### config.mk
export PLATFORM = ihp-sg13g2
export DESIGN_NAME = vga_timing_gen
export DESIGN_NICKNAME = d
export VERILOG_FILES = /design/src/rtl/vga_timing_gen.sv
export SDC_FILE = /design/constraint.sdc
export NUM_CORES = 1
export LEC_CHECK = 0
export BUFFER_PORTS_ARGS = -buffer_cell sg13g2_buf_2
export CAP_MARGIN = 20
export CORE_MARGIN = 35
export CORE_UTILIZATION = 30
export CTS_CLUSTER_SIZE = 4
export DETAILED_ROUTE_END_ITERATION = 7
export PLACE_DENSITY = 0.49
export SETUP_SLACK_MARGIN = 0.02
export SKIP_LAST_GASP = 1
export SLEW_MARGIN = 5
export SYNTH_ARGS = -nofsm -noshare
export SYNTH_HDL_FRONTEND = slang
export SYNTH_SLANG_ARGS = --single-unit
### constraint.sdc
create_clock -name clock_25 -period 4.3 [get_ports clock_25]
set_clock_uncertainty 0.15 [all_clocks]
set_input_delay 1.075 -clock clock_25 [delete_from_list [all_inputs] [get_ports clock_25]]
set_output_delay 1.075 -clock clock_25 [all_outputs]
set_load 0.02 [all_outputs]
### src/rtl/vga_timing_gen.sv
// Parametrised VGA raster timing generator with sync/enable delay line and a frame-divided game tick.
// Coordinates and ticks are registered once; h_sync/v_sync/display_area get SYNC_DELAY more stages.
module vga_timing_gen #(
   parameter int unsigned H_DISPLAY  = 640,
   parameter int unsigned H_FRONT    = 16,
   parameter int unsigned H_SYNC     = 96,
   parameter int unsigned H_BACK     = 48,
   parameter int unsigned V_DISPLAY  = 480,
   parameter int unsigned V_FRONT    = 10,
   parameter int unsigned V_SYNC     = 2,
   parameter int unsigned V_BACK     = 33,
   parameter bit          H_SYNC_POL = 1'b0,
   parameter bit          V_SYNC_POL = 1'b0,
   parameter int unsigned CNT_W      = 10,
   parameter int unsigned CELL_LOG2  = 4,
   parameter int unsigned SYNC_DELAY = 2,
   parameter int unsigned TICK_DIV   = 8,
   parameter int unsigned TICK_W     = 3
) (
   input  logic                       clock_25,
   input  logic                       reset,
   input  logic                       enable,
   output logic                       h_sync,
   output logic                       v_sync,
   output logic                       display_area,
   output logic [CNT_W-1:0]           x,
   output logic [CNT_W-1:0]           y,
   output logic [CNT_W-CELL_LOG2-1:0] cell_x,
   output logic [CNT_W-CELL_LOG2-1:0] cell_y,
   output logic                       line_tick,
   output logic                       frame_tick,
   output logic                       game_tick
);

   localparam int unsigned H_TOTAL = H_DISPLAY + H_FRONT + H_SYNC + H_BACK;
   localparam int unsigned V_TOTAL = V_DISPLAY + V_FRONT + V_SYNC + V_BACK;

   localparam logic [CNT_W-1:0]  H_LAST    = CNT_W'(H_TOTAL - 1);
   localparam logic [CNT_W-1:0]  V_LAST    = CNT_W'(V_TOTAL - 1);
   localparam logic [CNT_W-1:0]  H_ACT     = CNT_W'(H_DISPLAY);
   localparam logic [CNT_W-1:0]  V_ACT     = CNT_W'(V_DISPLAY);
   localparam logic [CNT_W-1:0]  HS_START  = CNT_W'(H_DISPLAY + H_FRONT);
   localparam logic [CNT_W-1:0]  HS_END    = CNT_W'(H_DISPLAY + H_FRONT + H_SYNC);
   localparam logic [CNT_W-1:0]  VS_START  = CNT_W'(V_DISPLAY + V_FRONT);
   localparam logic [CNT_W-1:0]  VS_END    = CNT_W'(V_DISPLAY + V_FRONT + V_SYNC);
   localparam logic [TICK_W-1:0] FDIV_LAST = TICK_W'(TICK_DIV - 1);
   localparam logic              H_IDLE    = ~H_SYNC_POL;
   localparam logic              V_IDLE    = ~V_SYNC_POL;

   logic [CNT_W-1:0]  h_cnt_q, h_cnt_d, v_cnt_q, v_cnt_d;
   logic [TICK_W-1:0] fdiv_q, fdiv_d;
   logic [CNT_W-1:0]  x_q, x_d, y_q, y_d;
   logic              de_q, de_d, hs_q, hs_d, vs_q, vs_d;
   logic              line_q, line_d, frame_q, frame_d, game_q, game_d;

   always_comb begin
      h_cnt_d = h_cnt_q + CNT_W'(1);
      v_cnt_d = v_cnt_q;
      if (h_cnt_q == H_LAST) begin
         h_cnt_d = '0;
         v_cnt_d = (v_cnt_q == V_LAST) ? '0 : v_cnt_q + CNT_W'(1);
      end

      de_d    = (h_cnt_q < H_ACT) && (v_cnt_q < V_ACT);
      x_d     = de_d ? h_cnt_q : '0;
      y_d     = de_d ? v_cnt_q : '0;
      // Sync levels carry their polarity into the flop so the pins come straight off a register.
      hs_d    = (h_cnt_q >= HS_START && h_cnt_q < HS_END) ? H_SYNC_POL : H_IDLE;
      vs_d    = (v_cnt_q >= VS_START && v_cnt_q < VS_END) ? V_SYNC_POL : V_IDLE;
      line_d  = (h_cnt_q == '0);
      frame_d = line_d && (v_cnt_q == V_ACT);
      game_d  = frame_d && (fdiv_q == FDIV_LAST);

      fdiv_d = fdiv_q;
      if (frame_d) begin
         fdiv_d = (fdiv_q == FDIV_LAST) ? '0 : fdiv_q + TICK_W'(1);
      end
   end

   always_ff @(posedge clock_25 or negedge reset) begin
      if (!reset) begin
         h_cnt_q <= '0;
         v_cnt_q <= '0;
         fdiv_q  <= '0;
         x_q     <= '0;
         y_q     <= '0;
         de_q    <= 1'b0;
         hs_q    <= H_IDLE;
         vs_q    <= V_IDLE;
         line_q  <= 1'b0;
         frame_q <= 1'b0;
         game_q  <= 1'b0;
      end else if (enable) begin
         h_cnt_q <= h_cnt_d;
         v_cnt_q <= v_cnt_d;
         fdiv_q  <= fdiv_d;
         x_q     <= x_d;
         y_q     <= y_d;
         de_q    <= de_d;
         hs_q    <= hs_d;
         vs_q    <= vs_d;
         line_q  <= line_d;
         frame_q <= frame_d;
         game_q  <= game_d;
      end else begin
         line_q  <= 1'b0;
         frame_q <= 1'b0;
         game_q  <= 1'b0;
      end
   end

   if (SYNC_DELAY == 0) begin : g_no_delay
      assign display_area = de_q;
      assign h_sync       = hs_q;
      assign v_sync       = vs_q;
   end else begin : g_delay
      logic [SYNC_DELAY-1:0] de_pipe, hs_pipe, vs_pipe;

      always_ff @(posedge clock_25 or negedge reset) begin
         if (!reset) begin
            de_pipe <= '0;
            hs_pipe <= {SYNC_DELAY{H_IDLE}};
            vs_pipe <= {SYNC_DELAY{V_IDLE}};
         end else if (enable) begin
            de_pipe <= (de_pipe << 1) | SYNC_DELAY'(de_q);
            hs_pipe <= (hs_pipe << 1) | SYNC_DELAY'(hs_q);
            vs_pipe <= (vs_pipe << 1) | SYNC_DELAY'(vs_q);
         end
      end

      assign display_area = de_pipe[SYNC_DELAY-1];
      assign h_sync       = hs_pipe[SYNC_DELAY-1];
      assign v_sync       = vs_pipe[SYNC_DELAY-1];
   end

   assign x          = x_q;
   assign y          = y_q;
   assign cell_x     = x_q[CNT_W-1:CELL_LOG2];
   assign cell_y     = y_q[CNT_W-1:CELL_LOG2];
   assign line_tick  = line_q;
   assign frame_tick = frame_q;
   assign game_tick  = game_q;

endmodule

# Word-level counts from Yosys, hierarchy flattened

Cells that the tools add are included.

Flip-flop bits (word level): 55
Latch bits: 0
Bits in writable memories: 0
Memory bits (read-only): 0
Input port bits: 3
Output and inout bits: 38
Logic and storage cells: 48
Memories: 0

Add/sub/neg operators: 3
$mul: 0
Divide/modulo/power cells: 0
Order comparisons: 6
Equality and inequality tests: 4
Shift operators: 0
Muxes and demuxes: 10
Bitwise operators: 3
Reduce and logical (&&, ||, !) cells: 8

Operator list:

| cell                  | number |
|---|---|
| $mux 10               | 4 |
| $add 10x1->10 const B | 2 |
| $eq 10x10->1 const B  | 2 |
| $lt 10x10->1 const B  | 2 |
| $lt 10x9->1 const B   | 2 |
| $eq 10x9->1 const B   | 1 |
| $ge 10x10->1 const B  | 1 |
| $ge 10x9->1 const B   | 1 |
| $logic_not 10->1      | 1 |
| $or 2x1->2            | 3 |
| $logic_and 1x1->1     | 5 |
| $mux 1                | 5 |
| $reduce_and 2->1      | 2 |
| $add 3x1->3 const B   | 1 |
| $eq 3x3->1 const B    | 1 |
| $mux 3                | 1 |

# Logic depth before layout (Yosys ltp)

Gate-level depths: netlist (run 1).

Word-level depth: 4
Depth in mapped cells: 6
Gate-level depth less buffers: 4

# Least setup slack after synthesis (run 1)

OpenSTA, ideal clock, no wires.

Path kind: input to register
Start: input enable
End: register v_cnt_q[6]
Arrival: 1.865 ns
Setup slack: 2.162 ns
Stages on the path: 6
Buffers on the path: 2
Path through: buf_8 -> nand4_1 -> buf_4 -> nor4_2 -> nand4_1 -> xnor2_1

Cells in the longest elaborated chain, start to end: 1

Ends and longest elaborated chain:

| what                       | line | source |
|---|---|---|
| start: declaration         | 22   | `input logic enable,` |
| $reduce_and 2->1 (no line) | -    |  |
| end signal: assignment     | 95   | `v_cnt_q <= v_cnt_d;` |
| end: declaration           | 50   | `logic [CNT_W-1:0] h_cnt_q, h_cnt_d, v_cnt_q, v_cnt_d;` |

Every way passes these cells.
A chain may end at the register's enable or synchronous reset.

# Final worst setup path (run 1)

Same ends and word-level chain as after synthesis.

==> results of run 1 <==
cell families (layout without fill, tap and decap cells):
kind of cell,after synthesis,after routing,synth area share
buffers and inverters,53,95,0.0945
xor gates and xnor gates,18,18,0.0589
and+or+nand+nor,67,67,0.151
other,1,2,0.00164
muxes,4,4,0.0164
AOI/OAI and AO/OA,34,34,0.0817
DFF,54,54,0.596
metal layers:
metal   vias up  part of all wire  GRT usage
Metal5        -                 0          0
Metal4        0            0.0044          0
Metal3        8              0.43     0.0440
Metal2      774              0.57     0.0802
Metal1      900                 -          -
how the worst max path moves through the flow:
stage / slack, ns / to / startpoint / cells after the start
final: 2.01 / v_cnt_q[6]$_DFFE_PN0P_ / enable / 5
after detailed placement: 1.76 / v_cnt_q[6]$_DFFE_PN0P_ / enable / 5
after global routing: 1.87 / v_cnt_q[6]$_DFFE_PN0P_ / enable / 5
after global placement: 1.72 / v_cnt_q[6]$_DFFE_PN0P_ / enable / 5
after CTS: 2.02 / v_cnt_q[6]$_DFFE_PN0P_ / enable / 5
after floorplan: 2.16 / v_cnt_q[6]$_DFFE_PN0P_ / enable / 6
synthesized netlist by cell type:
library cell | number | share of area
a21o_1 | 4 | 0.011
a21oi_1 | 4 | 0.0082
a221oi_1 | 1 | 0.0033
a22oi_1 | 19 | 0.046
and2_1 | 3 | 0.0061
and3_1 | 2 | 0.0057
and4_1 | 2 | 0.0065
buf_1 | 18 | 0.029
buf_16 | 1 | 0.010
buf_2 | 1 | 0.0020
buf_4 | 2 | 0.0065
buf_8 | 2 | 0.011
dfrbpq_1 | 54 | 0.60
inv_1 | 29 | 0.036
mux2_1 | 4 | 0.016
nand2_1 | 11 | 0.018
nand3_1 | 9 | 0.018
nand4_1 | 9 | 0.022
nor2_1 | 8 | 0.013
nor2b_1 | 3 | 0.0061
nor3_1 | 5 | 0.010
nor4_1 | 4 | 0.0098
nor4_2 | 3 | 0.015
o21ai_1 | 6 | 0.012
or2_1 | 5 | 0.010
or3_1 | 1 | 0.0029
or4_1 | 2 | 0.0065
tielo | 1 | 0.0016
xnor2_1 | 14 | 0.046
xor2_1 | 4 | 0.013
worst reg2reg max path, delay by kind of cell (launching register included):
kind / cells / stage delay [ns]
simple gates: 3 / 1.02
flops: 1 / 0.24
xor+xnor: 1 / 0.13
layout make-up:
| type | count | area, um^2 | area share |
|---|---|---|---|
| Multi-Input combinational cell | 123 | 1360 | 0.285 |
| Sequential cell | 54 | 2650 | 0.552 |
| Clock inverter | 2 | 10.9 | 0.00227 |
| Inverter | 29 | 158 | 0.0329 |
| Timing Repair Buffer | 55 | 468 | 0.0977 |
| Clock buffer | 9 | 131 | 0.0273 |
| Tie cell | 2 | 14.5 | 0.00303 |
power groups by stage:
stage | clock network [uW] | logic, uW | registers (uW)
after CTS | 191 | 70.2 | 744
final | 184 | 69.6 | 744
after floorplan | 0 | 69.2 | 742
after global routing | 208 | 78.6 | 747
after global placement | 0 | 70.9 | 756
after detailed placement | 0 | 69.5 | 754
sequential cells by signal, summed over array words and instances (netlist names):
signal / flops
h_cnt_q: 10
v_cnt_q: 10
x: 10
y: 9
fdiv_q: 3
g_delay.de_pipe: 2
g_delay.hs_pipe: 2
g_delay.vs_pipe: 2
de_q: 1
frame_tick: 1
game_tick: 1
hs_q: 1
line_tick: 1
vs_q: 1
per-stage QoR:
step | hold slack (ns) | instances | worst slack, ns | instance area [um^2] | utilization
final | 0.127 | 274 | 2.01 | 4790 | 0.337
after global routing | 0.145 | 274 | 1.87 | 4790 | 0.337
after CTS | 0.131 | 274 | 2.02 | 4790 | 0.337
after detailed placement | 0.118 | 263 | 1.76 | 4650 | 0.327
after global placement | 0.115 | 263 | 1.72 | 4650 | 0.327
after floorplan | 0.105 | 232 | 2.16 | 4440 | -
==> metrics.yaml, run 1 <==
ios: 41
power_leakage_uw: 0.606
grt_pass1_vias: 1729
drc: 0
finalSetupTns_ns: 0
grt_pass1_wl_mm: 12.2
layout_commonest_cell: "dfrbpq_1"
avgRoutedWirePerCell_um: 29.3
fill_cells: 934
layout_common_cells: "54 x dfrbpq_1, 38 x buf_2, 31 x inv_1, 19 x a22oi_1, 17 x buf_1"
cts_sinks: 54
wl_metal2_mm: 4.54
ctsRootBufferMaster: "buf_4"
total_power_uw: 998
area_growth_pct: 8.02
timing.fmax_mhz: 436
internal_power_uw: 822
arrival_ns: 2.27
swShare: 0.176
drv_fanout: 0
drive_gt1_frac: 0.182
power_frac_comb: 0.070
grt_start_max_net_pins: 9
worst-endpoint-required_ns: 4.27
rsz0062_at_grt: "false"
ys_ff_latch: 54
postCtsSetupBuffers: 0
cts.clk_slew.worst_paths_ns: 0.05
ant_nets: 0
insertion_delay_ns: 0.24
dpl.hpwl_mm: 6.20
seq_area_frac_synth: 0.596
worstPathMaxFanout: 7
p_clk_frac: 0.184
cts_buffer_depth: 2
grt-ovfl-total: 0
cts_resized: 0
avgViaCountPerCell: 6.14
wl_mm: 8.03
portBuffers: 38
r2r-start: "h_cnt_q[1]$_DFFE_PN0P_"
yosys_warnings: 1
first_pass_iters: 4
switchingPower_uw: 175
finalCritPeriodShare: 0.533
vdd_drop_max_mv: 2.81
diodes: 0
worst_slew_pin_slew_ns: 0.494
critPathKind: "in -> reg"
synth_area_mm2: 0.00444
synth_cell_types: 30
die_w_um: 192
power.density_mw_per_mm2: 208
rows: 31
hold_class: "reg -> reg"
die_area_mm2: 0.0367
gp_congestion: 0.496
n_tap_cell: 0
synth_area_per_cell_um2: 19.2
setup_viol: 0
status: "finished, final reports clean"
metal3_length_mm: 3.46
hold_start: "fdiv_q[2]$_DFFE_PN0P_"
coreArea_mm2: 0.0142
die_h_um: 192
hold_end: "fdiv_q[2]$_DFFE_PN0P_"
post_synth_inst_count: 231
cap_violations: 0
start_util: 0.312
crit_family: "simple AND/OR/NAND/NOR gates"
cts_tree: "built"
wl_metal4_um: 35
reg2reg_slack_ns: 2.66
cpMaxStageDelayCell: "nand4_1"
timing.rr.end: "v_cnt_q[6]$_DFFE_PN0P_"
crit_chain: "buf_2 -> nand4_1 -> nor4_2 -> nand4_1 -> xnor2_1"
fin_nets: 277
vias: 1682
ctsHoldBuffers: 0
ff2ff_path_depth: 4
pwr-share-seq: 0.746
slew_headroom: 0.803
hold_violations: 0
path_common_cell: "nand4_1"
end_kind: "register"
cp-start-kind: "primary input"
min_path_cells: 1
antenna_found_initial: 0
slew_viol_final: 0
h-tree-depth: 3
grt.total_usage: 0.0301
slowest_delay_ns: 0.43
numCtsBuffers: 9
path_buf_inv: 1
period_needed_ns: 2.29
drtIter0Drc: 28
(Power assumes the default switching activity.)
==> run 2, diff against run 1 <==
Settings changed: PLACE_DENSITY 0.49 to 0.51.
Clock period 4.3 ns to 2.08 ns, I/O delays scaled along.
==> metrics.yaml, run 2 (synthesis gave the netlist of run 1 again) <==
numCtsBuffers: 9
die_h_um: 192
cts_sinks: 54
wl_mm: 8.06
arrival_ns: 1.62
finalCritPeriodShare: 0.790
drv_fanout: 0
postCtsSetupBuffers: 0
diodes: 0
coreArea_mm2: 0.0142
end_kind: "register"
total_power_uw: 2070
drtIter0Drc: 70
cp-start-kind: "primary input"
grt-ovfl-total: 0
period_needed_ns: 1.64
area_growth_pct: 8.51
rsz0062_at_grt: "false"
timing.fmax_mhz: 609
place_ws_ns: 0.166
ctsHoldBuffers: 0
dp.cells: 265
crit_chain: "buf_2 -> buf_1 -> buf_1 -> and4_1 -> buf_1 -> a22oi_1 -> inv_1"
power.density_mw_per_mm2: 430
avgViaCountPerCell: 6.15
cts_tree: "built"
cts_resized: 0
setup_viol: 0
cts.clk_slew.worst_paths_ns: 0.05
insertion_delay_ns: 0.24
layout_common_cells: "54 x dfrbpq_1, 38 x buf_2, 31 x inv_1, 19 x a22oi_1, 18 x buf_1"
hold_violations: 0
cpMaxStageDelayCell: "and4_1"
die_area_mm2: 0.0367
slew_headroom: 0.860
start_util: 0.312
slew_viol_final: 0
multi_input_area_mm2: 0.00136
cts_buffer_depth: 2
cap_violations: 0
hold_class: "reg -> reg"
finalSetupTns_ns: 0
final_cells: 276
drive_gt1_frac: 0.185
vias: 1697
n_tap_cell: 0
ios: 41
fin_ws_ns: 0.437
ctsRootBufferMaster: "buf_4"
vdd_drop_max_mv: 4.55
grt_start_max_net_pins: 9
drc: 0
antenna_found_initial: 0
worst-endpoint-required_ns: 2.06
dpl.hpwl_mm: 6.16
gp_congestion: 0.490
grt.total_usage: 0.0304
grt_pass1_vias: 1806
layout_commonest_cell: "dfrbpq_1"
worst_slew_pin_slew_ns: 0.352
h-tree-depth: 3
holdWs_ns: 0.133
seqCellArea_mm2: 0.00265
avgRoutedWirePerCell_um: 29.2
power_leakage_uw: 0.605
critPathKind: "in -> reg"
path_common_cell: "buf_1"
rows: 31
ant_nets: 0
die_w_um: 192
status: "finished, final reports clean"
worstPathMaxFanout: 8
first_pass_iters: 4
grt_pass1_wl_mm: 12.4
fill_cells: 933
slowest_delay_ns: 0.30
portBuffers: 38
fin_nets: 279
## run 2: routing by layer
layer	wire length, um	global-route usage	vias to the layer above
Metal1	-	-	909
Metal2	4940	0.0838	773
Metal3	3090	0.0422	13
Metal4	31	0	2
Metal5	2	0	-
## run 2: power breakdown
part	switching, uW	internal [uW]
clock network	219	162
logic	87.0	62.4
registers	63.3	1480
total	370	1700
## run 2: stage by stage
step | area (um^2) | utilization
6_report | 4810 | 0.338
5_1_grt | 4810 | 0.338
4_1_cts | 4810 | 0.338
3_5_place_dp | 4670 | 0.328
3_3_place_gp | 4670 | 0.328
2_1_floorplan | 4440 | -
## run 2: worst paths after layout
| kind | start | to | slack [ns] | depth (start not counted) |
|---|---|---|---|---|
| max | enable | y[0]$_DFFE_PN0P_ | 0.44 | 7 |
| min | fdiv_q[2]$_DFFE_PN0P_ | game_tick$_DFF_PN0_ | 0.13 | 1 |
| max reg2reg | h_cnt_q[0]$_DFFE_PN0P_ | v_cnt_q[6]$_DFFE_PN0P_ | 0.57 | 4 |
| min reg2reg | fdiv_q[2]$_DFFE_PN0P_ | game_tick$_DFF_PN0_ | 0.13 | 1 |
| max in group asynchronous | reset | fdiv_q[0]$_DFFE_PN0P_ | 0.96 | 3 |
| min in group asynchronous | reset | line_tick$_DFF_PN0_ | 0.37 | 1 |
## run 2: layout make-up
cell class | instances | share of cell area
clock buffers | 9 | 0.0271
clock inverters | 2 | 0.00226
inverters | 29 | 0.0328
multi-input cells | 123 | 0.283
flip-flops and latches | 54 | 0.550
tie cells | 2 | 0.00302
repair buffers | 57 | 0.102
## run 2: worst max-delay path: cells and delay by family
family,cells,cell delay (ns)
AOI/OAI and AO/OA,1,0.10
and+or+nand+nor,1,0.30
buffers and inverters,5,0.69
==> run 3, diff against run 2 <==
Settings changed: ABC_AREA set to 1.
Clock period 2.08 ns to 1.45 ns, I/O delays scaled along.
==> metrics.yaml, run 3 <==
h-tree-depth: 3
postCtsSetupBuffers: 0
slew_headroom: 0.909
synth_area_per_cell_um2: 16.3
layout_commonest_cell: "dfrbpq_1"
ys_top_cells_by_count: "54 x dfrbpq_1, 50 x nand2_1, 32 x inv_1, 29 x o21ai_1, 26 x nor2_1"
layout_common_cells: "54 x dfrbpq_1, 50 x nand2_1, 40 x buf_2, 34 x inv_1, 29 x o21ai_1"
rsz0062_at_grt: "false"
numCtsBuffers: 9
slew_viol_final: 0
wl_metal4_um: 45
grt_pass1_vias: 2017
synth_area_mm2: 0.00447
power_leakage_uw: 0.591
portBuffers: 38
avgViaCountPerCell: 5.65
end_kind: "register"
seq_area_frac_synth: 0.591
die_w_um: 192
metal3_length_mm: 3.57
p_clk_frac: 0.178
insertion_delay_ns: 0.24
post_synth_inst_count: 274
cts_resized: 0
vias: 1877
die_area_mm2: 0.0369
setup_viol: 0
status: "finished, final reports clean"
drtIter0Drc: 60
grt_start_max_net_pins: 9
worstPathMaxFanout: 4
ys_ff_latch: 54
cts_tree: "built"
cts_buffer_depth: 2
grt_pass1_wl_mm: 13.4
synth_top_area_frac: 0.591
dpl.hpwl_mm: 6.92
swShare: 0.191
power_frac_comb: 0.099
start_util: 0.313
cp-start-kind: "register"
drv_fanout: 0
ctsHoldBuffers: 0
power.density_mw_per_mm2: 607
switchingPower_uw: 586
ant_nets: 0
hold_class: "reg -> reg"
ios: 41
cap_violations: 0
synth_most_common_cell: "dfrbpq_1"
worst_slew_pin_slew_ns: 0.228
area_growth_pct: 13.3
grt-ovfl-total: 0
final_cells: 332
ctsRootBufferMaster: "buf_4"
cts_sinks: 54
diodes: 0
vdd_drop_max_mv: 10.9
finalSetupTns_ns: 0
arrival_ns: 1.22
synth_largest_area_cell: "dfrbpq_1"
critPathKind: "reg -> reg"
wl_mm: 8.49
drc: 0
pwr-share-seq: 0.723
synthTopCellsByArea: "dfrbpq_1 59%, nand2_1 8.1%, o21ai_1 5.9%, nor2_1 4.2%, inv_1 3.9%"
synth_cell_types: 22
yosys_warnings: 1
die_h_um: 192
gp_congestion: 0.490
avgRoutedWirePerCell_um: 25.6
synth_flop_cell: "dfrbpq_1"
first_pass_iters: 4
period_needed_ns: 1.25
timing.fmax_mhz: 800
internal_power_uw: 2490
finalCritPeriodShare: 0.862
fin_nets: 335
coreArea_mm2: 0.0143
n_tap_cell: 0
hold_violations: 0
dp.cells: 321
antenna_found_initial: 0
cts.clk_slew.worst_paths_ns: 0.05
grt.total_usage: 0.0327
drive_gt1_frac: 0.187
rows: 31
wl_metal2_mm: 4.88
worst-endpoint-required_ns: 1.42
[run 3: through the flow]
step | total power (uW) | area (um^2) | setup slack, ns | utilization | hold WS, ns
5_1_grt | 3190 | 5070 | 0.0573 | 0.355 | 0.160
4_1_cts | 3100 | 5070 | 0.192 | 0.355 | 0.148
2_1_floorplan | 2430 | 4480 | 0.130 | - | 0.118
6_report | 3080 | 5070 | 0.200 | 0.355 | 0.143
3_5_place_dp | 2560 | 4930 | 0.0822 | 0.345 | 0.132
3_3_place_gp | 2560 | 4930 | 0.0811 | 0.345 | 0.132
[run 3: logic make-up after synthesis]
group / synth area share
other: 0.00162
DFF: 0.591
AOI/OAI and AO/OA: 0.0795
and+or+nand+nor: 0.209
buffers and inverters: 0.0751
xor gates and xnor gates: 0.0357
muxes: 0.00811
[run 3: final timing paths]
path                            slack [ns]              startpoint  depth (start not counted)                     end
worst max register to register        0.20  v_cnt_q[6]$_DFFE_PN0P_                          6   fdiv_q[0]$_DFFE_PN0P_
max in group asynchronous             0.61                   reset                          3  v_cnt_q[7]$_DFFE_PN0P_
min in group asynchronous             0.23                   reset                          1        y[8]$_DFFE_PN0P_
worst min register to register        0.14        y[1]$_DFFE_PN0P_                          2        y[1]$_DFFE_PN0P_
worst min-delay path                  0.14        y[1]$_DFFE_PN0P_                          2        y[1]$_DFFE_PN0P_
worst max-delay path                  0.20  v_cnt_q[6]$_DFFE_PN0P_                          6   fdiv_q[0]$_DFFE_PN0P_
[run 3: final cells by class]
class | count | area, um^2
fillers | 954 | 9220
multi-input cells | 167 | 1480
repair buffers | 65 | 601
clock buffers | 9 | 131
tie cells | 2 | 14.5
flip-flops and latches | 54 | 2650
clock inverters | 2 | 10.9
inverters | 33 | 181
[run 3: critical path: stages, from the launching register on]
cell      delay [ns]
dfrbpq_1        0.21
nand2_1         0.10
nor2_1          0.12
nand3_1         0.12
nor2_1          0.18
nand2_1         0.14
xnor2_1         0.12
[run 3: power groups by stage]
stage | registers [uW] | clock network (uW) | logic (uW)
6_report | 2220 | 548 | 304
5_1_grt | 2230 | 620 | 345
4_1_cts | 2220 | 567 | 308
3_5_place_dp | 2250 | 0 | 306
3_3_place_gp | 2260 | 0 | 307
2_1_floorplan | 2230 | 0 | 194
[run 3: per-layer routing]
layer | GRT usage | share of wire | up-vias
Metal1 | - | - | 1025
Metal5 | 0 | 0 | -
Metal2 | 0.0845 | 0.57 | 844
Metal4 | 0 | 0.0053 | 0
Metal3 | 0.0499 | 0.42 | 8
